$ cat src/rtl/core_boot_pkg.sv
// Shared register offsets, response codes and FSM state types for the core boot mailbox.
package core_boot_pkg;

    localparam logic [31:0] TOHOST_OFF  = 32'h0;
    localparam logic [31:0] STATUS_OFF  = 32'h4;
    localparam logic [31:0] CYCLES_OFF  = 32'h8;

    localparam logic [1:0]  RESP_OKAY   = 2'b00;
    localparam logic [1:0]  RESP_SLVERR = 2'b10;

    typedef enum logic {W_IDLE, W_RESP} wr_state_t;
    typedef enum logic {R_IDLE, R_DATA} rd_state_t;
    typedef enum logic [1:0] {HOLD, COUNT, RUN} rst_state_t;

    // Word-granular match: byte offset bits [1:0] are ignored.
    function automatic logic reg_hit(input logic [31:0] addr, input logic [31:0] base,
                                     input logic [31:0] off);
        logic [31:0] a;
        a = base + off;
        return addr[31:2] == a[31:2];
    endfunction

endpackage

$ cat src/rtl/core_rst_seq.sv
// Synchronises DIP[0], sequences the core reset release and counts cycles the core has run.
module core_rst_seq
    import core_boot_pkg::*;
#(
    parameter int RST_HOLD = 16,
    parameter int CNT_W    = 32
) (
    input  logic             clk,
    input  logic             rst,
    input  logic             dip_async,
    output logic             core_rst,
    output logic [CNT_W-1:0] cycles
);
    localparam int HW = $clog2(RST_HOLD + 1);

    logic [1:0]       sync_q, sync_d;
    rst_state_t       state_q, state_d;
    logic [HW-1:0]    hold_q, hold_d;
    logic             core_rst_q, core_rst_d;
    logic [CNT_W-1:0] cyc_q, cyc_d;

    always_comb begin
        sync_d     = {sync_q[0], dip_async};
        state_d    = state_q;
        hold_d     = hold_q;
        core_rst_d = core_rst_q;
        case (state_q)
            // Level-sensitive: a DIP already high out of reset still starts the count.
            HOLD: begin
                core_rst_d = 1'b1;
                if (sync_q[1]) begin
                    state_d = COUNT;
                    hold_d  = HW'(RST_HOLD - 1);
                end
            end
            COUNT: begin
                if (!sync_q[1]) begin
                    state_d    = HOLD;
                    core_rst_d = 1'b1;
                end else if (hold_q <= HW'(1)) begin
                    state_d    = RUN;
                    hold_d     = '0;
                    core_rst_d = 1'b0;
                end else begin
                    hold_d = hold_q - HW'(1);
                end
            end
            RUN: begin
                core_rst_d = 1'b0;
                if (!sync_q[1]) begin
                    state_d    = HOLD;
                    core_rst_d = 1'b1;
                end
            end
            default: begin
                state_d    = HOLD;
                core_rst_d = 1'b1;
            end
        endcase

        // Cleared on the same edge the core re-enters reset; counts only whole running cycles.
        if (core_rst_d)
            cyc_d = '0;
        else if (!core_rst_q && cyc_q != '1)
            cyc_d = cyc_q + CNT_W'(1);
        else
            cyc_d = cyc_q;
    end

    always_ff @(posedge clk) begin
        if (rst) begin
            sync_q     <= '0;
            state_q    <= HOLD;
            hold_q     <= '0;
            core_rst_q <= 1'b1;
            cyc_q      <= '0;
        end else begin
            sync_q     <= sync_d;
            state_q    <= state_d;
            hold_q     <= hold_d;
            core_rst_q <= core_rst_d;
            cyc_q      <= cyc_d;
        end
    end

    assign core_rst = core_rst_q;
    assign cycles   = cyc_q;

endmodule

$ cat src/rtl/core_boot_mailbox.sv
// BAR1 AXI4-Lite slave owning the TOHOST mailbox, STATUS/CYCLES readback and core reset release.
module core_boot_mailbox
    import core_boot_pkg::*;
#(
    parameter logic [31:0] TOHOST_ADDR = 32'h0008_C120,
    parameter int          RST_HOLD    = 16,
    parameter int          CNT_W       = 32
) (
    input  logic        clk_main_a0,
    input  logic        rst_main,
    input  logic [15:0] vdip,
    input  logic        s_awvalid,
    output logic        s_awready,
    input  logic [31:0] s_awaddr,
    input  logic        s_wvalid,
    output logic        s_wready,
    input  logic [31:0] s_wdata,
    input  logic [3:0]  s_wstrb,
    output logic        s_bvalid,
    input  logic        s_bready,
    output logic [1:0]  s_bresp,
    input  logic        s_arvalid,
    output logic        s_arready,
    input  logic [31:0] s_araddr,
    output logic        s_rvalid,
    input  logic        s_rready,
    output logic [31:0] s_rdata,
    output logic [1:0]  s_rresp,
    input  logic        core_tohost_we,
    input  logic [31:0] core_tohost_wdata,
    output logic        core_rst,
    output logic [31:0] tohost_q,
    output logic        core_done
);
    wr_state_t        wr_state_q, wr_state_d;
    rd_state_t        rd_state_q, rd_state_d;
    logic             awready_q, awready_d, wready_q, wready_d, arready_q, arready_d;
    logic             aw_held_q, aw_held_d, w_held_q, w_held_d;
    logic [31:0]      aw_addr_q, aw_addr_d, w_data_q, w_data_d;
    logic [3:0]       w_strb_q, w_strb_d;
    logic             bvalid_q, bvalid_d, rvalid_q, rvalid_d;
    logic [1:0]       bresp_q, bresp_d, rresp_q, rresp_d;
    logic [31:0]      rdata_q, rdata_d, tohost_d;
    logic             core_wrote_q, core_wrote_d, core_done_q, core_done_d;
    logic [CNT_W-1:0] cycles;
    logic [31:0]      status;
    logic             unused_vdip;

    core_rst_seq #(.RST_HOLD(RST_HOLD), .CNT_W(CNT_W)) u_rst_seq (
        .clk       (clk_main_a0),
        .rst       (rst_main),
        .dip_async (vdip[0]),
        .core_rst  (core_rst),
        .cycles    (cycles)
    );

    assign unused_vdip = ^vdip[15:1];
    assign status      = {30'd0, core_wrote_q, ~core_rst};

    always_comb begin
        wr_state_d   = wr_state_q;
        rd_state_d   = rd_state_q;
        aw_held_d    = aw_held_q;
        w_held_d     = w_held_q;
        aw_addr_d    = aw_addr_q;
        w_data_d     = w_data_q;
        w_strb_d     = w_strb_q;
        bvalid_d     = bvalid_q;
        bresp_d      = bresp_q;
        rvalid_d     = rvalid_q;
        rresp_d      = rresp_q;
        rdata_d      = rdata_q;
        tohost_d     = tohost_q;
        core_wrote_d = core_wrote_q;
        core_done_d  = core_tohost_we;

        if (s_awvalid && awready_q) begin
            aw_held_d = 1'b1;
            aw_addr_d = s_awaddr;
        end
        if (s_wvalid && wready_q) begin
            w_held_d = 1'b1;
            w_data_d = s_wdata;
            w_strb_d = s_wstrb;
        end

        case (wr_state_q)
            W_IDLE: if (aw_held_d && w_held_d) begin
                aw_held_d  = 1'b0;
                w_held_d   = 1'b0;
                wr_state_d = W_RESP;
                bvalid_d   = 1'b1;
                bresp_d    = RESP_SLVERR;
                if (reg_hit(aw_addr_d, TOHOST_ADDR, TOHOST_OFF)) begin
                    bresp_d      = RESP_OKAY;
                    core_wrote_d = 1'b0;
                    for (int i = 0; i < 4; i++)
                        if (w_strb_d[i]) tohost_d[8*i +: 8] = w_data_d[8*i +: 8];
                end
            end
            W_RESP: if (s_bready) begin
                wr_state_d = W_IDLE;
                bvalid_d   = 1'b0;
            end
            default: wr_state_d = W_IDLE;
        endcase

        // Applied after the host write so the core wins a same-cycle collision.
        if (core_tohost_we) begin
            tohost_d     = core_tohost_wdata;
            core_wrote_d = 1'b1;
        end

        case (rd_state_q)
            R_IDLE: if (s_arvalid && arready_q) begin
                rd_state_d = R_DATA;
                rvalid_d   = 1'b1;
                rresp_d    = RESP_OKAY;
                if (reg_hit(s_araddr, TOHOST_ADDR, TOHOST_OFF))
                    rdata_d = tohost_q;
                else if (reg_hit(s_araddr, TOHOST_ADDR, STATUS_OFF))
                    rdata_d = status;
                else if (reg_hit(s_araddr, TOHOST_ADDR, CYCLES_OFF))
                    rdata_d = 32'(cycles);
                else begin
                    rdata_d = '0;
                    rresp_d = RESP_SLVERR;
                end
            end
            R_DATA: if (s_rready) begin
                rd_state_d = R_IDLE;
                rvalid_d   = 1'b0;
            end
            default: rd_state_d = R_IDLE;
        endcase

        // Each channel stops accepting once its half of the write is captured.
        awready_d = (wr_state_d == W_IDLE) && !aw_held_d;
        wready_d  = (wr_state_d == W_IDLE) && !w_held_d;
        arready_d = (rd_state_d == R_IDLE);
    end

    always_ff @(posedge clk_main_a0) begin
        if (rst_main) begin
            wr_state_q   <= W_IDLE;
            rd_state_q   <= R_IDLE;
            awready_q    <= 1'b0;
            wready_q     <= 1'b0;
            arready_q    <= 1'b0;
            aw_held_q    <= 1'b0;
            w_held_q     <= 1'b0;
            aw_addr_q    <= '0;
            w_data_q     <= '0;
            w_strb_q     <= '0;
            bvalid_q     <= 1'b0;
            bresp_q      <= RESP_OKAY;
            rvalid_q     <= 1'b0;
            rresp_q      <= RESP_OKAY;
            rdata_q      <= '0;
            tohost_q     <= '0;
            core_wrote_q <= 1'b0;
            core_done_q  <= 1'b0;
        end else begin
            wr_state_q   <= wr_state_d;
            rd_state_q   <= rd_state_d;
            awready_q    <= awready_d;
            wready_q     <= wready_d;
            arready_q    <= arready_d;
            aw_held_q    <= aw_held_d;
            w_held_q     <= w_held_d;
            aw_addr_q    <= aw_addr_d;
            w_data_q     <= w_data_d;
            w_strb_q     <= w_strb_d;
            bvalid_q     <= bvalid_d;
            bresp_q      <= bresp_d;
            rvalid_q     <= rvalid_d;
            rresp_q      <= rresp_d;
            rdata_q      <= rdata_d;
            tohost_q     <= tohost_d;
            core_wrote_q <= core_wrote_d;
            core_done_q  <= core_done_d;
        end
    end

    assign s_awready = awready_q;
    assign s_wready  = wready_q;
    assign s_arready = arready_q;
    assign s_bvalid  = bvalid_q;
    assign s_bresp   = bresp_q;
    assign s_rvalid  = rvalid_q;
    assign s_rresp   = rresp_q;
    assign s_rdata   = rdata_q;
    assign core_done = core_done_q;

endmodule

$ cat config.mk
export PLATFORM = ihp-sg13g2
export DESIGN_NAME = core_boot_mailbox
export DESIGN_NICKNAME = d
export VERILOG_FILES = /design/src/rtl/core_boot_pkg.sv /design/src/rtl/core_rst_seq.sv /design/src/rtl/core_boot_mailbox.sv
export SDC_FILE = /design/constraint.sdc
export NUM_CORES = 1
export LEC_CHECK = 0
export BUFFER_PORTS_ARGS = -buffer_cell sg13g2_buf_1
export CORE_MARGIN = 20
export CORE_UTILIZATION = 59
export DETAILED_ROUTE_END_ITERATION = 10
export PLACE_DENSITY = 0.95
export SYNTH_ARGS = -nofsm -noshare
export SYNTH_HDL_FRONTEND = slang
export SYNTH_SLANG_ARGS = --single-unit
$ cat constraint.sdc
create_clock -name clk_main_a0 -period 2.8 [get_ports clk_main_a0]
set_clock_uncertainty 0.05 [all_clocks]
set_input_delay 0.56 -clock clk_main_a0 [delete_from_list [all_inputs] [get_ports clk_main_a0]]
set_output_delay 0.56 -clock clk_main_a0 [all_outputs]
set_load 0.05 [all_outputs]
Yosys cells after proc, flatten, opt, wreduce, memory -nomap -nowiden. Index checks and enable logic that the tools add are counted. Widths: inputs -> output; s select.

Register bits: 189. Input port bits: 156. Logic and storage cells: 134.

Add/sub/neg operators: 2. Order comparisons: 1. Equality and inequality tests: 16. Multiplexer cells: 53. Bitwise logic cells: 5. Reductions and logical operators: 30.

Operators with widths (number): $mux 32 (9); $eq 30x18->1 const B (4); $add 32x1->32 const B (1); $mux 8 (4); $ne 32x32->1 const B (1); $mux 1 (21); $mux 2 (8); $reduce_and 4->1 (4); $mux 5 (3); $reduce_bool 2->1 (7); $ne 2x2->1 const B (6); $pmux 1 s2 (5); $pmux 5 s2 (1); $reduce_and 3->1 (3); $reduce_and 2->1 (4); $logic_and 1x1->1 (7); $pmux 2 s3 (1); $le 5x1->1 const B (1); $not 1->1 (5); $sub 5x1->5 const B (1); $mux 4 (1); $ne 2x1->1 const B (2); $logic_not 1->1 (3); $ne 3x3->1 const B (1); 4 further kinds (4).

Longest topological paths before layout. Gate-level depths: netlist of run 1.

Depth after elaboration: 7. Mapped depth: 9. Mapped depth without buffers: 6.

Hierarchy. A second synthesis of run 1 with hierarchy kept.

Cell total of the unflattened synthesis: 990. Area, all modules: 17030.5 um2.

By module, submodules not included: core_boot_mailbox (instances 1, cells each 746, area each 12955.4 um2); core_rst_seq (instances 1, cells each 244, area each 4075.1 um2).

Worst setup path after synthesis of run 1. No wires, ideal clock.

Kind: in2reg. From: in s_awvalid. To: reg tohost_q[29]. Setup time: 0.122 ns. Arrival: 1.532 ns. Setup slack: 1.097 ns. Stages: 9. Cells stage by stage: and2_1 > buf_4 > nor4_1 > a22oi_1 > buf_2 > buf_4 > nor3_2 > and3_1 > o21ai_1.

Cells in the longest elaborated chain, start to end: 5. Elaborated cells on any way between the ends: 8. Classes of those cells: eq/ne: 1; mux: 2; reduce/logical: 5.

Ends and longest elaborated chain: start: declaration (line core_boot_mailbox.sv:12) `input logic s_awvalid,`; $logic_and 1x1->1 * (line core_boot_mailbox.sv:77) `if (s_awvalid && awready_q) begin`; $mux 32 / $mux 1 (equally long branches) (line core_boot_mailbox.sv:77); $eq 30x18->1 / $logic_and 1x1->1 (equally long branches) (line core_boot_pkg.sv:20, core_boot_mailbox.sv:88); $reduce_bool 2->1 (no line); $reduce_and 4->1 (no line) *; end signal: assignment (line core_boot_mailbox.sv:179) `tohost_q <= tohost_d;`; end: declaration (line core_boot_mailbox.sv:32) `output logic [31:0] tohost_q,`.

Mark *: on every way between the ends. The rest lies on a longest branch, timed or not. A chain may end at the register's enable or synchronous reset.

Worst setup path after layout of run 1.
From: in s_awvalid. To: reg tohost_q[30].

Same word-level chain as after synthesis.

==> results.py, run 1 <==
metrics = {
    "cells_and_area": {
        "n_fill_cell": 1072,
        "drive_above_1_share": 0.04257,
        "area_delta_synth_final_pct": 25.88,
        "antenna_cells": 0,
        "nets": 1584,
        "final_area_um2": 21170,
    },
    "pwr": {
        "power_frac_comb": 0.064,
        "cellLeakagePower_nw": 527.1,
        "power_frac_seq": 0.557,
        "power_density_nw_per_um2": 316.0,
        "switching_power_mw": 1.154,
        "internal_power_mw": 5.534,
        "power.clock.fraction": 0.379,
        "p_sw_frac": 0.1726,
        "max-vdd-ir-drop_mv": 6.375,
    },
    "placement": {
        "dpl_cell_area_um2": 19620,
        "io_buffers": 209,
        "hpwlAfterDp_mm": 31.05,
        "globalplace.congestion": 0.5962,
    },
    "timing": {
        "drv_slew": 0,
        "setup_viol": 0,
        "drv_fanout": 1,
        "hold_viol_final": 0,
        "fmax_mhz": 501.2,
        "rsz0062_at_grt": "no",
        "period_share": 0.7126,
        "relSlewSlack": 0.8498,
        "final.min_clock_period_ps": 1995,
        "setup_tns_ps": 0,
        "worst_pin_slew_ps": 376.5,
    },
    "synth": {
        "synth_xor_area_frac": 0.02245,
        "avgSynthCellArea_um2": 17.23,
        "synth_comb_area_leader": "simple AND/OR/NAND/NOR gates",
        "synth_compound_area_frac": 0.1109,
        "yosysSeqAreaShare": 0.5391,
        "synth_top_flop_cell": "dfrbpq_1",
        "yosysWarnings": 1,
        "netlist_instances": 976,
        "synth_simple_gate_area_frac": 0.2189,
        "synth_area_um2": 16810,
        "yosys-mux-area-fraction": 0.06162,
        "synth_cell_types": 36,
        "ys_seq_elements": 185,
    },
    "detailed_routing": {
        "dr.pass1.iters": 4,
        "remaining_drc_errors": 0,
        "via_per_inst": 5.992,
        "ant_nets": 0,
        "first_iter_violations": 704,
        "wl_per_cell_um": 27.91,
        "dr_total_vias": 8586,
        "drt_wl_total_mm": 40.00,
    },
    "setup_path": {
        "crit_top_cell": "buf_1",
        "required_ps": 2990,
        "path_buf_inv": 4,
        "r2r_start": "s_awready",
        "cp-start-kind": "primary input",
        "crit_slowest_cell": "a22oi_1",
        "cp.arrival_ps": 2180,
        "critPathKind": "in -> reg",
        "cp_top_family": "buffers and inverters",
        "rr_worst_depth": 9,
        "r2r-end": "tohost_q[30]",
        "crit_chain": "buf_1, and2_1, buf_1, nor4_1, a22oi_1, buf_1, nor3_2, buf_1, a21oi_1, o21ai_1",
        "endpoint_kind": "register",
        "r2r_setup_slack_ps": 840,
        "cp_max_fo": 8,
        "cpPeakStageDelay_ps": 290,
    },
    "hold_path": {
        "worstHoldPathType": "reg -> reg",
        "whs_endpoint": "u_rst_seq.sync_q[1]",
        "min_path_cells": 1,
        "worstHoldStart": "u_rst_seq.sync_q[0]",
    },
    "cts": {
        "cts-root-buf": "buf_8",
        "clkSlewWorstSetupHoldPaths_ps": 30,
        "postCtsResizedCells": 0,
        "cts_made_buffers": 49,
        "cts_tree": "built",
        "cts_htree_levels": 5,
        "cts_setup_buffers": 0,
        "cts_buffer_depth": 3,
        "clock_latency_ps": 370,
        "cts_sinks": 185,
        "ctsHoldBuffers": 0,
    },
    "flow_run": {
        "drv_cap": 0,
    },
    "floorplan": {
        "coreArea_um2": 27380,
        "fp-row-count": 43,
        "start_util": 0.6140,
        "die_w_um": 208.8,
        "io_pins": 231,
        "fp.dieH_um": 208.8,
        "dieArea_um2": 43600,
        "taps": 0,
    },
    "grt": {
        "antenna_found_initial": 0,
        "overflow": 0,
        "grt_max_degree": 17,
        "grt_pass1_vias": 8402,
        "grt_usage": 0.1200,
        "grt_pass1_wl_mm": 60.07,
    },
    "outcome": {
        "violations": "fanout limit",
        "status": "complete, but fails checks",
    },
}
==> worst max-delay path by stage <==
stage / slack (ps) / from / to / cells after the start
final: 800 / s_awvalid / tohost_q[30] / 10
after global routing: 720 / s_awready / tohost_q[30] / 9
after CTS: 880 / s_awvalid / tohost_q[30] / 10
after detailed placement: 570 / s_awvalid / tohost_q[27] / 10
after global placement: 640 / s_awvalid / tohost_q[27] / 10
after floorplan: 1100 / s_awvalid / tohost_q[29] / 9
==> cell families after synthesis <==
kind of cell              count (synthesis)
buffers and inverters                    97
and+or+nand+nor                         412
AOI/OAI and AO/OA                       197
muxes                                    57
DFF                                     185
xor gates and xnor gates                 26
other                                     2
==> power groups by stage <==
stage | clock network, mW | logic [mW] | registers [mW]
3_3_place_gp | 0 | 0.394 | 3.75
2_1_floorplan | 0 | 0.221 | 3.80
3_5_place_dp | 0 | 0.409 | 3.76
4_1_cts | 2.54 | 0.418 | 3.73
6_report | 2.53 | 0.429 | 3.73
5_1_grt | 2.65 | 0.467 | 3.73
==> routing by layer <==
metal   global-route usage  wire length [um]  share of wire  up-vias
Metal1                   -                 -              -     4250
Metal2              0.3089             20370           0.51     3926
Metal3              0.1759             16630           0.42      406
Metal4             0.01158              2990          0.075        4
Metal5                   0                 2       0.000050        -
==> cell usage after synthesis (all sizes together) (16+ instances only) <==
master,instances,share of area
a21oi,79,0.043
a22oi,40,0.026
and2,43,0.023
buf,82,0.041
dfrbpq,185,0.54
mux2,57,0.062
nand2,129,0.056
nand4,18,0.012
nor2,94,0.041
nor2b,16,0.0088
nor3,21,0.013
o21ai,77,0.042
or4,29,0.025
xor2,16,0.014
==> metrics by stage <==
step	hold WS [ps]	util	cells	setup slack, ps	power, mW
after detailed placement	217.8	0.7166	1377	566.3	4.165
after floorplan	191.1	-	1161	1097	4.017
after global placement	197.1	0.7166	1377	643.2	4.146
after CTS	227.7	0.7729	1433	883.3	6.688
after global routing	234.3	0.7729	1433	721.1	6.849
final	222.5	0.7729	1433	804.8	6.688
==> sequential cells by signal, summed over array words and instances, names as in the netlist, 2 cells and up <==
name,cells
aw_addr_q,30
s_rdata,32
tohost_q,32
u_rst_seq.cycles,32
u_rst_seq.hold_q,5
u_rst_seq.state_q,2
u_rst_seq.sync_q,2
w_data_q,32
w_strb_q,4
==> placed cells by master, fill, tap and decap left out, types with 18 or more instances in the layout <==
| cell | instances |
|---|---|
| a21oi_1 | 79 |
| a22oi_1 | 40 |
| and2_1 | 43 |
| buf_1 | 298 |
| buf_8 | 33 |
| dfrbpq_1 | 185 |
| inv_1 | 22 |
| mux2_1 | 56 |
| nand2_1 | 129 |
| nand4_1 | 18 |
| nor2_1 | 91 |
| o21ai_1 | 77 |
| or4_1 | 29 |
| tiehi | 185 |
==> area by class of cell <==
class / instances / area, um^2 / area share
multi-input combinational: 692 / 6958 / 0.3288
tie: 187 / 1357 / 0.06412
inverter: 15 / 81.65 / 0.003858
clock inverter: 7 / 38.10 / 0.001800
sequential: 185 / 9063 / 0.4282
clock buffer: 49 / 1504 / 0.07107
timing repair buffer: 298 / 2163 / 0.1022
Power figures use the tool's default switching activity.
==> run 2, diff against run 1 <==
--- a/config.mk
+++ b/config.mk
@@ -5,9 +5,10 @@
 export SDC_FILE = /design/constraint.sdc
 export NUM_CORES = 1
 export LEC_CHECK = 0
+export ABC_AREA = 1
 export BUFFER_PORTS_ARGS = -buffer_cell sg13g2_buf_1
 export CORE_MARGIN = 20
-export CORE_UTILIZATION = 59
+export CORE_UTILIZATION = 55
 export DETAILED_ROUTE_END_ITERATION = 10
 export PLACE_DENSITY = 0.95
 export SYNTH_ARGS = -nofsm -noshare
==> constraint.sdc (replaced) <==
create_clock -name clk_main_a0 -period 2.1 [get_ports clk_main_a0]
set_clock_uncertainty 0.05 [all_clocks]
set_input_delay 0.42 -clock clk_main_a0 [delete_from_list [all_inputs] [get_ports clk_main_a0]]
set_output_delay 0.42 -clock clk_main_a0 [all_outputs]
set_load 0.05 [all_outputs]
==> run 2 against run 1 <==
  * The flow finishes with violations (fanout limit, setup timing)
  * Worst setup slack worse by 1700 ps
  * Via count is 16% higher
  * Critical path depth up 11
  * First-iteration DRC count is 14% higher
  * Largest cell class unchanged
  * Largest power group unchanged
  * Register-to-register slack lost 1700 ps
  * Critical path type is now reg -> reg
  * Sequential share of layout area shrank 2.4 points
  * Clock power increased by 36%
  * Cell count grew 15%
  * Sequential power grew 36%
==> results.py, run 2 <==
metrics = {
    "setup_path": {
        "cp_max_fo": 8,
        "r2r_start": "u_rst_seq.cycles[0]",
        "crit_slowest_cell": "nand4_1",
        "path_buf_inv": 5,
        "required_ps": 2290,
        "crit_chain": "nand2_2, nor3_2, nand4_1, nor3_2, nand4_1, buf_2, nor3_2, nand4_1, nor3_2, nand4_1, buf_2, nor3_2, nand4_1, buf_2, nor3_2, nand3_1, buf_4, nand2_2, buf_8, nand2_2, a21oi_2",
        "cp-start-kind": "register",
        "crit_top_cell": "nor3_2",
        "endpoint_kind": "register",
        "r2r-end": "u_rst_seq.cycles[7]",
        "rr_worst_depth": 21,
        "cp_top_family": "simple AND/OR/NAND/NOR gates",
        "cp.arrival_ps": 3170,
        "critPathKind": "reg -> reg",
        "r2r_setup_slack_ps": -890,
        "cpPeakStageDelay_ps": 200,
    },
    "detailed_routing": {
        "first_iter_violations": 801,
        "ant_nets": 0,
        "drt_wl_total_mm": 47.45,
        "wl_per_cell_um": 28.71,
        "remaining_drc_errors": 0,
        "dr.pass1.iters": 5,
        "dr_total_vias": 9951,
        "via_per_inst": 6.020,
    },
    "synth": {
        "synth_simple_gate_area_frac": 0.2124,
        "synth_cell_types": 33,
        "synth_comb_area_leader": "simple AND/OR/NAND/NOR gates",
        "yosysSeqAreaShare": 0.5538,
        "synth_top_area_frac": 0.5538,
        "ys_seq_elements": 185,
        "synthMostInstantiatedCell": "dfrbpq_1",
        "synth_top_flop_cell": "dfrbpq_1",
        "synth_compound_area_frac": 0.1672,
        "synth_xor_area_frac": 0.01064,
        "yosysWarnings": 1,
        "synth_area_leaders": "dfrbpq_1 (55%), a21oi_1 (7.6%), o21ai_1 (7.5%), nor2_1 (5.3%), nand2_1 (4.5%)",
        "synth_area_leader_cell": "dfrbpq_1",
        "synth_area_um2": 16370,
        "yosys-mux-area-fraction": 0,
        "netlist_instances": 1036,
        "yosys-top-cells-count": "dfrbpq_1 (185), a21oi_1 (137), o21ai_1 (136)",
        "avgSynthCellArea_um2": 15.80,
    },
    "cts": {
        "cts_sinks": 185,
        "clkSlewWorstSetupHoldPaths_ps": 40,
        "cts_buffer_depth": 3,
        "clock_latency_ps": 380,
        "cts_htree_levels": 5,
        "cts_made_buffers": 49,
        "cts-root-buf": "buf_8",
        "cts_tree": "built",
    },
    "timing": {
        "drv_fanout": 1,
        "hold_viol_final": 0,
        "setup_tns_ps": -26150,
        "relSlewSlack": 0.8801,
        "fmax_mhz": 335.0,
        "setup_viol": 32,
        "setup_ws_ps": -885.5,
        "worst_pin_slew_ps": 300.7,
        "drv_slew": 0,
        "final.min_clock_period_ps": 2986,
        "rsz0062_at_grt": "yes",
        "period_share": 1.422,
    },
    "pwr": {
        "cellLeakagePower_nw": 559.9,
        "finalPower_mw": 9.356,
        "power_density_nw_per_um2": 416.6,
        "max-vdd-ir-drop_mv": 8.644,
    },
    "grt": {
        "antenna_found_initial": 0,
        "grt_usage": 0.1365,
        "grt_pass1_wl_mm": 68.72,
        "overflow": 0,
        "grt_pass1_vias": 9410,
        "grt_max_degree": 17,
    },
    "floorplan": {
        "coreArea_um2": 28660,
        "fp.dieH_um": 212.5,
        "fp-row-count": 44,
        "io_pins": 231,
        "dieArea_um2": 45160,
        "taps": 0,
        "start_util": 0.5710,
        "die_w_um": 212.5,
    },
    "placement": {
        "pre_cts_ws_ps": -527.5,
        "globalplace.congestion": 0.5885,
        "dp_cells": 1538,
        "hpwlAfterDp_mm": 32.06,
        "io_buffers": 209,
    },
    "cells_and_area": {
        "n_fill_cell": 1087,
        "nets": 1804,
        "drive_above_1_share": 0.09800,
        "layout_commonest_cell": "buf_1",
        "area_delta_synth_final_pct": 37.22,
        "final_core_util": 0.7836,
        "final_cells": 1653,
        "antenna_cells": 0,
        "mostFrequentLayoutCells": "buf_1 (401), tiehi (185), dfrbpq_1 (182)",
    },
    "hold_path": {
        "min_path_cells": 2,
        "worstHoldPathType": "in -> reg",
        "whs_endpoint": "u_rst_seq.sync_q[0]",
        "worstHoldStart": "vdip[0]",
    },
    "outcome": {
        "violations": "fanout limit, setup timing",
        "status": "complete, but fails checks",
    },
    "flow_run": {
        "drv_cap": 0,
    },
}
-- run 2: worst max-delay path by stage --
stage / startpoint / endpoint / slack, ps / cells past startpoint
6_report: u_rst_seq.cycles[0] / u_rst_seq.cycles[7] / -890 / 21
5_1_grt: u_rst_seq.cycles[1] / u_rst_seq.cycles[7] / -1000 / 21
4_1_cts: u_rst_seq.cycles[1] / u_rst_seq.cycles[30] / -470 / 18
3_5_place_dp: u_rst_seq.cycles[3] / u_rst_seq.cycles[29] / -530 / 19
3_3_place_gp: u_rst_seq.cycles[1] / u_rst_seq.cycles[2] / -320 / 19
2_1_floorplan: u_rst_seq.cycles[1] / u_rst_seq.cycles[26] / -420 / 18
-- run 2: report_power, final --
group	switching (mW)	internal [mW]
Sequential	0.0665	5.02
Combinational	0.559	0.265
Clock	1.18	2.27
Total	1.80	7.55
-- run 2: area by class of cell --
cell class / count / area [um^2] / share of cell area
Clock buffer: 49 / 1504 / 0.06698
Clock inverter: 7 / 38.10 / 0.001697
Inverter: 59 / 326.6 / 0.01454
Multi-Input combinational cell: 718 / 6555 / 0.2919
Sequential cell: 185 / 9068 / 0.4038
Tie cell: 187 / 1357 / 0.06043
Timing Repair Buffer: 448 / 3607 / 0.1606
-- run 2: worst register-to-register path: stages, from the launching register on --
cell and delay, ps:
dfrbpq_2 190, nand2_2 60, nor3_2 130, nand4_1 190, nor3_2 160, nand4_1 120
buf_2 120, nor3_2 100, nand4_1 200, nor3_2 190, nand4_1 130, buf_2 120
nor3_2 100, nand4_1 110, buf_2 120, nor3_2 100, nand3_1 160, buf_4 140
nand2_2 70, buf_8 120, nand2_2 60, a21oi_2 110
-- run 2: kinds of logic (layout without fill, tap and decap cells) --
kind of cell / after synthesis / after routing
XOR/XNOR: 12 / 12
AO/OA/AOI/OAI: 292 / 292
AND/OR/NAND/NOR: 414 / 414
other: 2 / 187
flip-flops: 185 / 185
buffers and inverters: 131 / 563
-- run 2: metal layers --
layer	GRT usage	wire length [um]	vias up
Metal3	0.1820	17920	759
Metal4	0.03058	6680	36
Metal1	-	-	4660
Metal5	0	165	-
Metal2	0.3577	22690	4496
-- run 2: metrics by stage --
step	area, um^2	hold slack (ps)
after floorplan	17750	196.4
after global placement	20230	197.7
after detailed placement	20230	205.2
after CTS	22270	145.3
after global routing	22460	142.2
final	22460	168.2
-- run 2: what timing repair did --
item                       4_1_cts  5_1_grt
gates resized for setup         23       32
setup buffers                   58       17
pin swaps                        7       26
setup endpoints to repair       33       64
hold buffers                     0        0
==> run 3, diff against run 2 <==
--- a/config.mk
+++ b/config.mk
@@ -5,12 +5,11 @@
 export SDC_FILE = /design/constraint.sdc
 export NUM_CORES = 1
 export LEC_CHECK = 0
-export ABC_AREA = 1
 export BUFFER_PORTS_ARGS = -buffer_cell sg13g2_buf_1
 export CORE_MARGIN = 20
 export CORE_UTILIZATION = 55
 export DETAILED_ROUTE_END_ITERATION = 10
-export PLACE_DENSITY = 0.95
+export PLACE_DENSITY = 0.94
 export SYNTH_ARGS = -nofsm -noshare
 export SYNTH_HDL_FRONTEND = slang
 export SYNTH_SLANG_ARGS = --single-unit
==> run 3 against run 2 <==
  * The run ends with fanout limit unresolved
  * Via count down 11%
  * Die area grew 2.2%
  * Clock-buffer cell count is the same
  * Worst setup slack better by 1200 ps
  * Sequential power down 2%
  * Cell area is 5.0% lower
==> results.py, run 3 (synthesis results as in run 1) <==
metrics = {
    "detailed_routing": {
        "dr.pass1.iters": 4,
        "dr_wl_metal3_mm": 16.84,
        "remaining_drc_errors": 0,
        "dr_total_vias": 8902,
        "drt_wl_total_mm": 42.35,
        "first_iter_violations": 628,
        "wl_metal2_mm": 21.79,
        "route.metal4.wl_mm": 3.707,
        "via_per_inst": 6.165,
        "wl_per_cell_um": 29.33,
        "ant_nets": 0,
    },
    "cts": {
        "postCtsResizedCells": 0,
        "cts_made_buffers": 49,
        "cts_buffer_depth": 3,
        "cts_htree_levels": 5,
        "cts-root-buf": "buf_8",
        "clkSlewWorstSetupHoldPaths_ps": 30,
        "ctsHoldBuffers": 0,
        "cts_sinks": 185,
        "cts_setup_buffers": 0,
        "cts_tree": "built",
        "clock_latency_ps": 380,
    },
    "outcome": {
        "status": "complete, but fails checks",
        "violations": "fanout limit",
    },
    "hold_path": {
        "worstHoldStart": "core_tohost_wdata[20]",
        "whs_endpoint": "tohost_q[20]",
        "worstHoldPathType": "in -> reg",
        "min_path_cells": 3,
    },
    "floorplan": {
        "start_util": 0.5673,
        "coreArea_um2": 29640,
        "io_pins": 231,
        "dieArea_um2": 46160,
        "die_w_um": 214.8,
        "fp.dieH_um": 214.8,
        "fp-row-count": 45,
        "taps": 0,
    },
    "cells_and_area": {
        "mostFrequentLayoutCells": "buf_1 (296), dfrbpq_1 (185), tiehi (185)",
        "drive_above_1_share": 0.05125,
        "n_fill_cell": 1266,
        "nets": 1595,
        "area_delta_synth_final_pct": 26.85,
        "antenna_cells": 0,
        "layout_commonest_cell": "buf_1",
    },
    "pwr": {
        "finalPower_mw": 8.959,
        "power_density_nw_per_um2": 420.0,
        "max-vdd-ir-drop_mv": 3.481,
        "cellLeakagePower_nw": 654.9,
    },
    "timing": {
        "relSlewSlack": 0.8570,
        "whs_ps": 157.0,
        "period_share": 0.8641,
        "final.min_clock_period_ps": 1815,
        "drv_fanout": 1,
        "drv_slew": 0,
        "hold_viol_final": 0,
        "setup_viol": 0,
        "setup_tns_ps": 0,
        "worst_pin_slew_ps": 358.5,
        "rsz0062_at_grt": "no",
        "fmax_mhz": 551.1,
        "setup_ws_ps": 285.5,
    },
    "grt": {
        "grt_pass1_vias": 8559,
        "top_usage_layer": "Metal2",
        "use_metal4": 0.01093,
        "globalRoutemetal2Util": 0.3219,
        "grt_pass1_wl_mm": 62.68,
        "overflow": 0,
        "use_metal3": 0.1670,
        "antenna_found_initial": 0,
        "grt_max_degree": 17,
        "grt_usage": 0.1203,
    },
    "setup_path": {
        "required_ps": 2290,
        "r2r_setup_slack_ps": 290,
        "endpoint_kind": "register",
        "r2r_start": "s_awready",
        "cp_max_fo": 8,
        "cp-start-kind": "register",
        "r2r-end": "tohost_q[7]",
        "critPathKind": "reg -> reg",
        "rr_worst_depth": 8,
        "cp.arrival_ps": 2000,
    },
    "placement": {
        "pre_cts_ws_ps": 33.60,
        "io_buffers": 209,
        "globalplace.congestion": 0.5445,
        "hpwlAfterDp_mm": 31.83,
    },
    "flow_run": {
        "drv_cap": 0,
    },
}
-- run 3: cell count changes in the layout (fill, tap and decap cells not counted), moves of 37 or more --
cell / before / now
a21oi_1: 131 / 79
and2_1: 6 / 43
buf_1: 401 / 296
inv_1: 63 / 22
mux2_1: 0 / 56
nand2_1: 86 / 129
nand2b_1: 71 / 9
o21ai_1: 136 / 77
-- run 3: area by class of cell --
| type | instances | area (um^2) | area share |
|---|---|---|---|
| flip-flops and latches | 185 | 9063 | 0.4249 |
| inverters | 15 | 81.65 | 0.003828 |
| tie cells | 187 | 1357 | 0.06363 |
| clock inverters | 7 | 38.10 | 0.001786 |
| multi-input cells | 692 | 6958 | 0.3262 |
| repair buffers | 309 | 2326 | 0.1091 |
| clock buffers | 49 | 1504 | 0.07052 |
-- run 3: worst max-delay path: stages, from the launching register on --
cell	delay (ps)
dfrbpq_1	200
nand2_1	150
nor4_1	190
a22oi_1	280
buf_4	160
buf_4	90
nor3_2	270
a21oi_1	160
o21ai_1	130
-- run 3: metal layers --
| metal | share of wire | up-vias |
|---|---|---|
| Metal5 | 0.00019 | - |
| Metal4 | 0.088 | 4 |
| Metal3 | 0.40 | 517 |
| Metal2 | 0.51 | 4117 |
| Metal1 | - | 4264 |
-- run 3: how the worst max path moves through the flow --
stage | start | to | slack [ps]
after floorplan | s_awvalid | tohost_q[29] | 540
after global placement | s_awaddr[27] | tohost_q[3] | 90
after detailed placement | s_awaddr[27] | tohost_q[7] | 30
after CTS | s_awready | tohost_q[1] | 300
after global routing | s_awready | tohost_q[16] | 170
final | s_awready | tohost_q[7] | 290
-- run 3: where the power goes --
part,switching (mW),internal [mW],total [mW]
Clock,1.14,2.27,3.41
Combinational,0.382,0.197,0.580
Sequential,0.0543,4.92,4.97
-- run 3: metrics by stage --
stage / cells / area, um^2 / util
global route: 1444 / 21330 / 0.7196
floorplan: 1161 / 18160 / -
detailed placement: 1388 / 19790 / 0.6676
global placement: 1387 / 19780 / 0.6673
finish: 1444 / 21330 / 0.7196
CTS: 1444 / 21330 / 0.7196
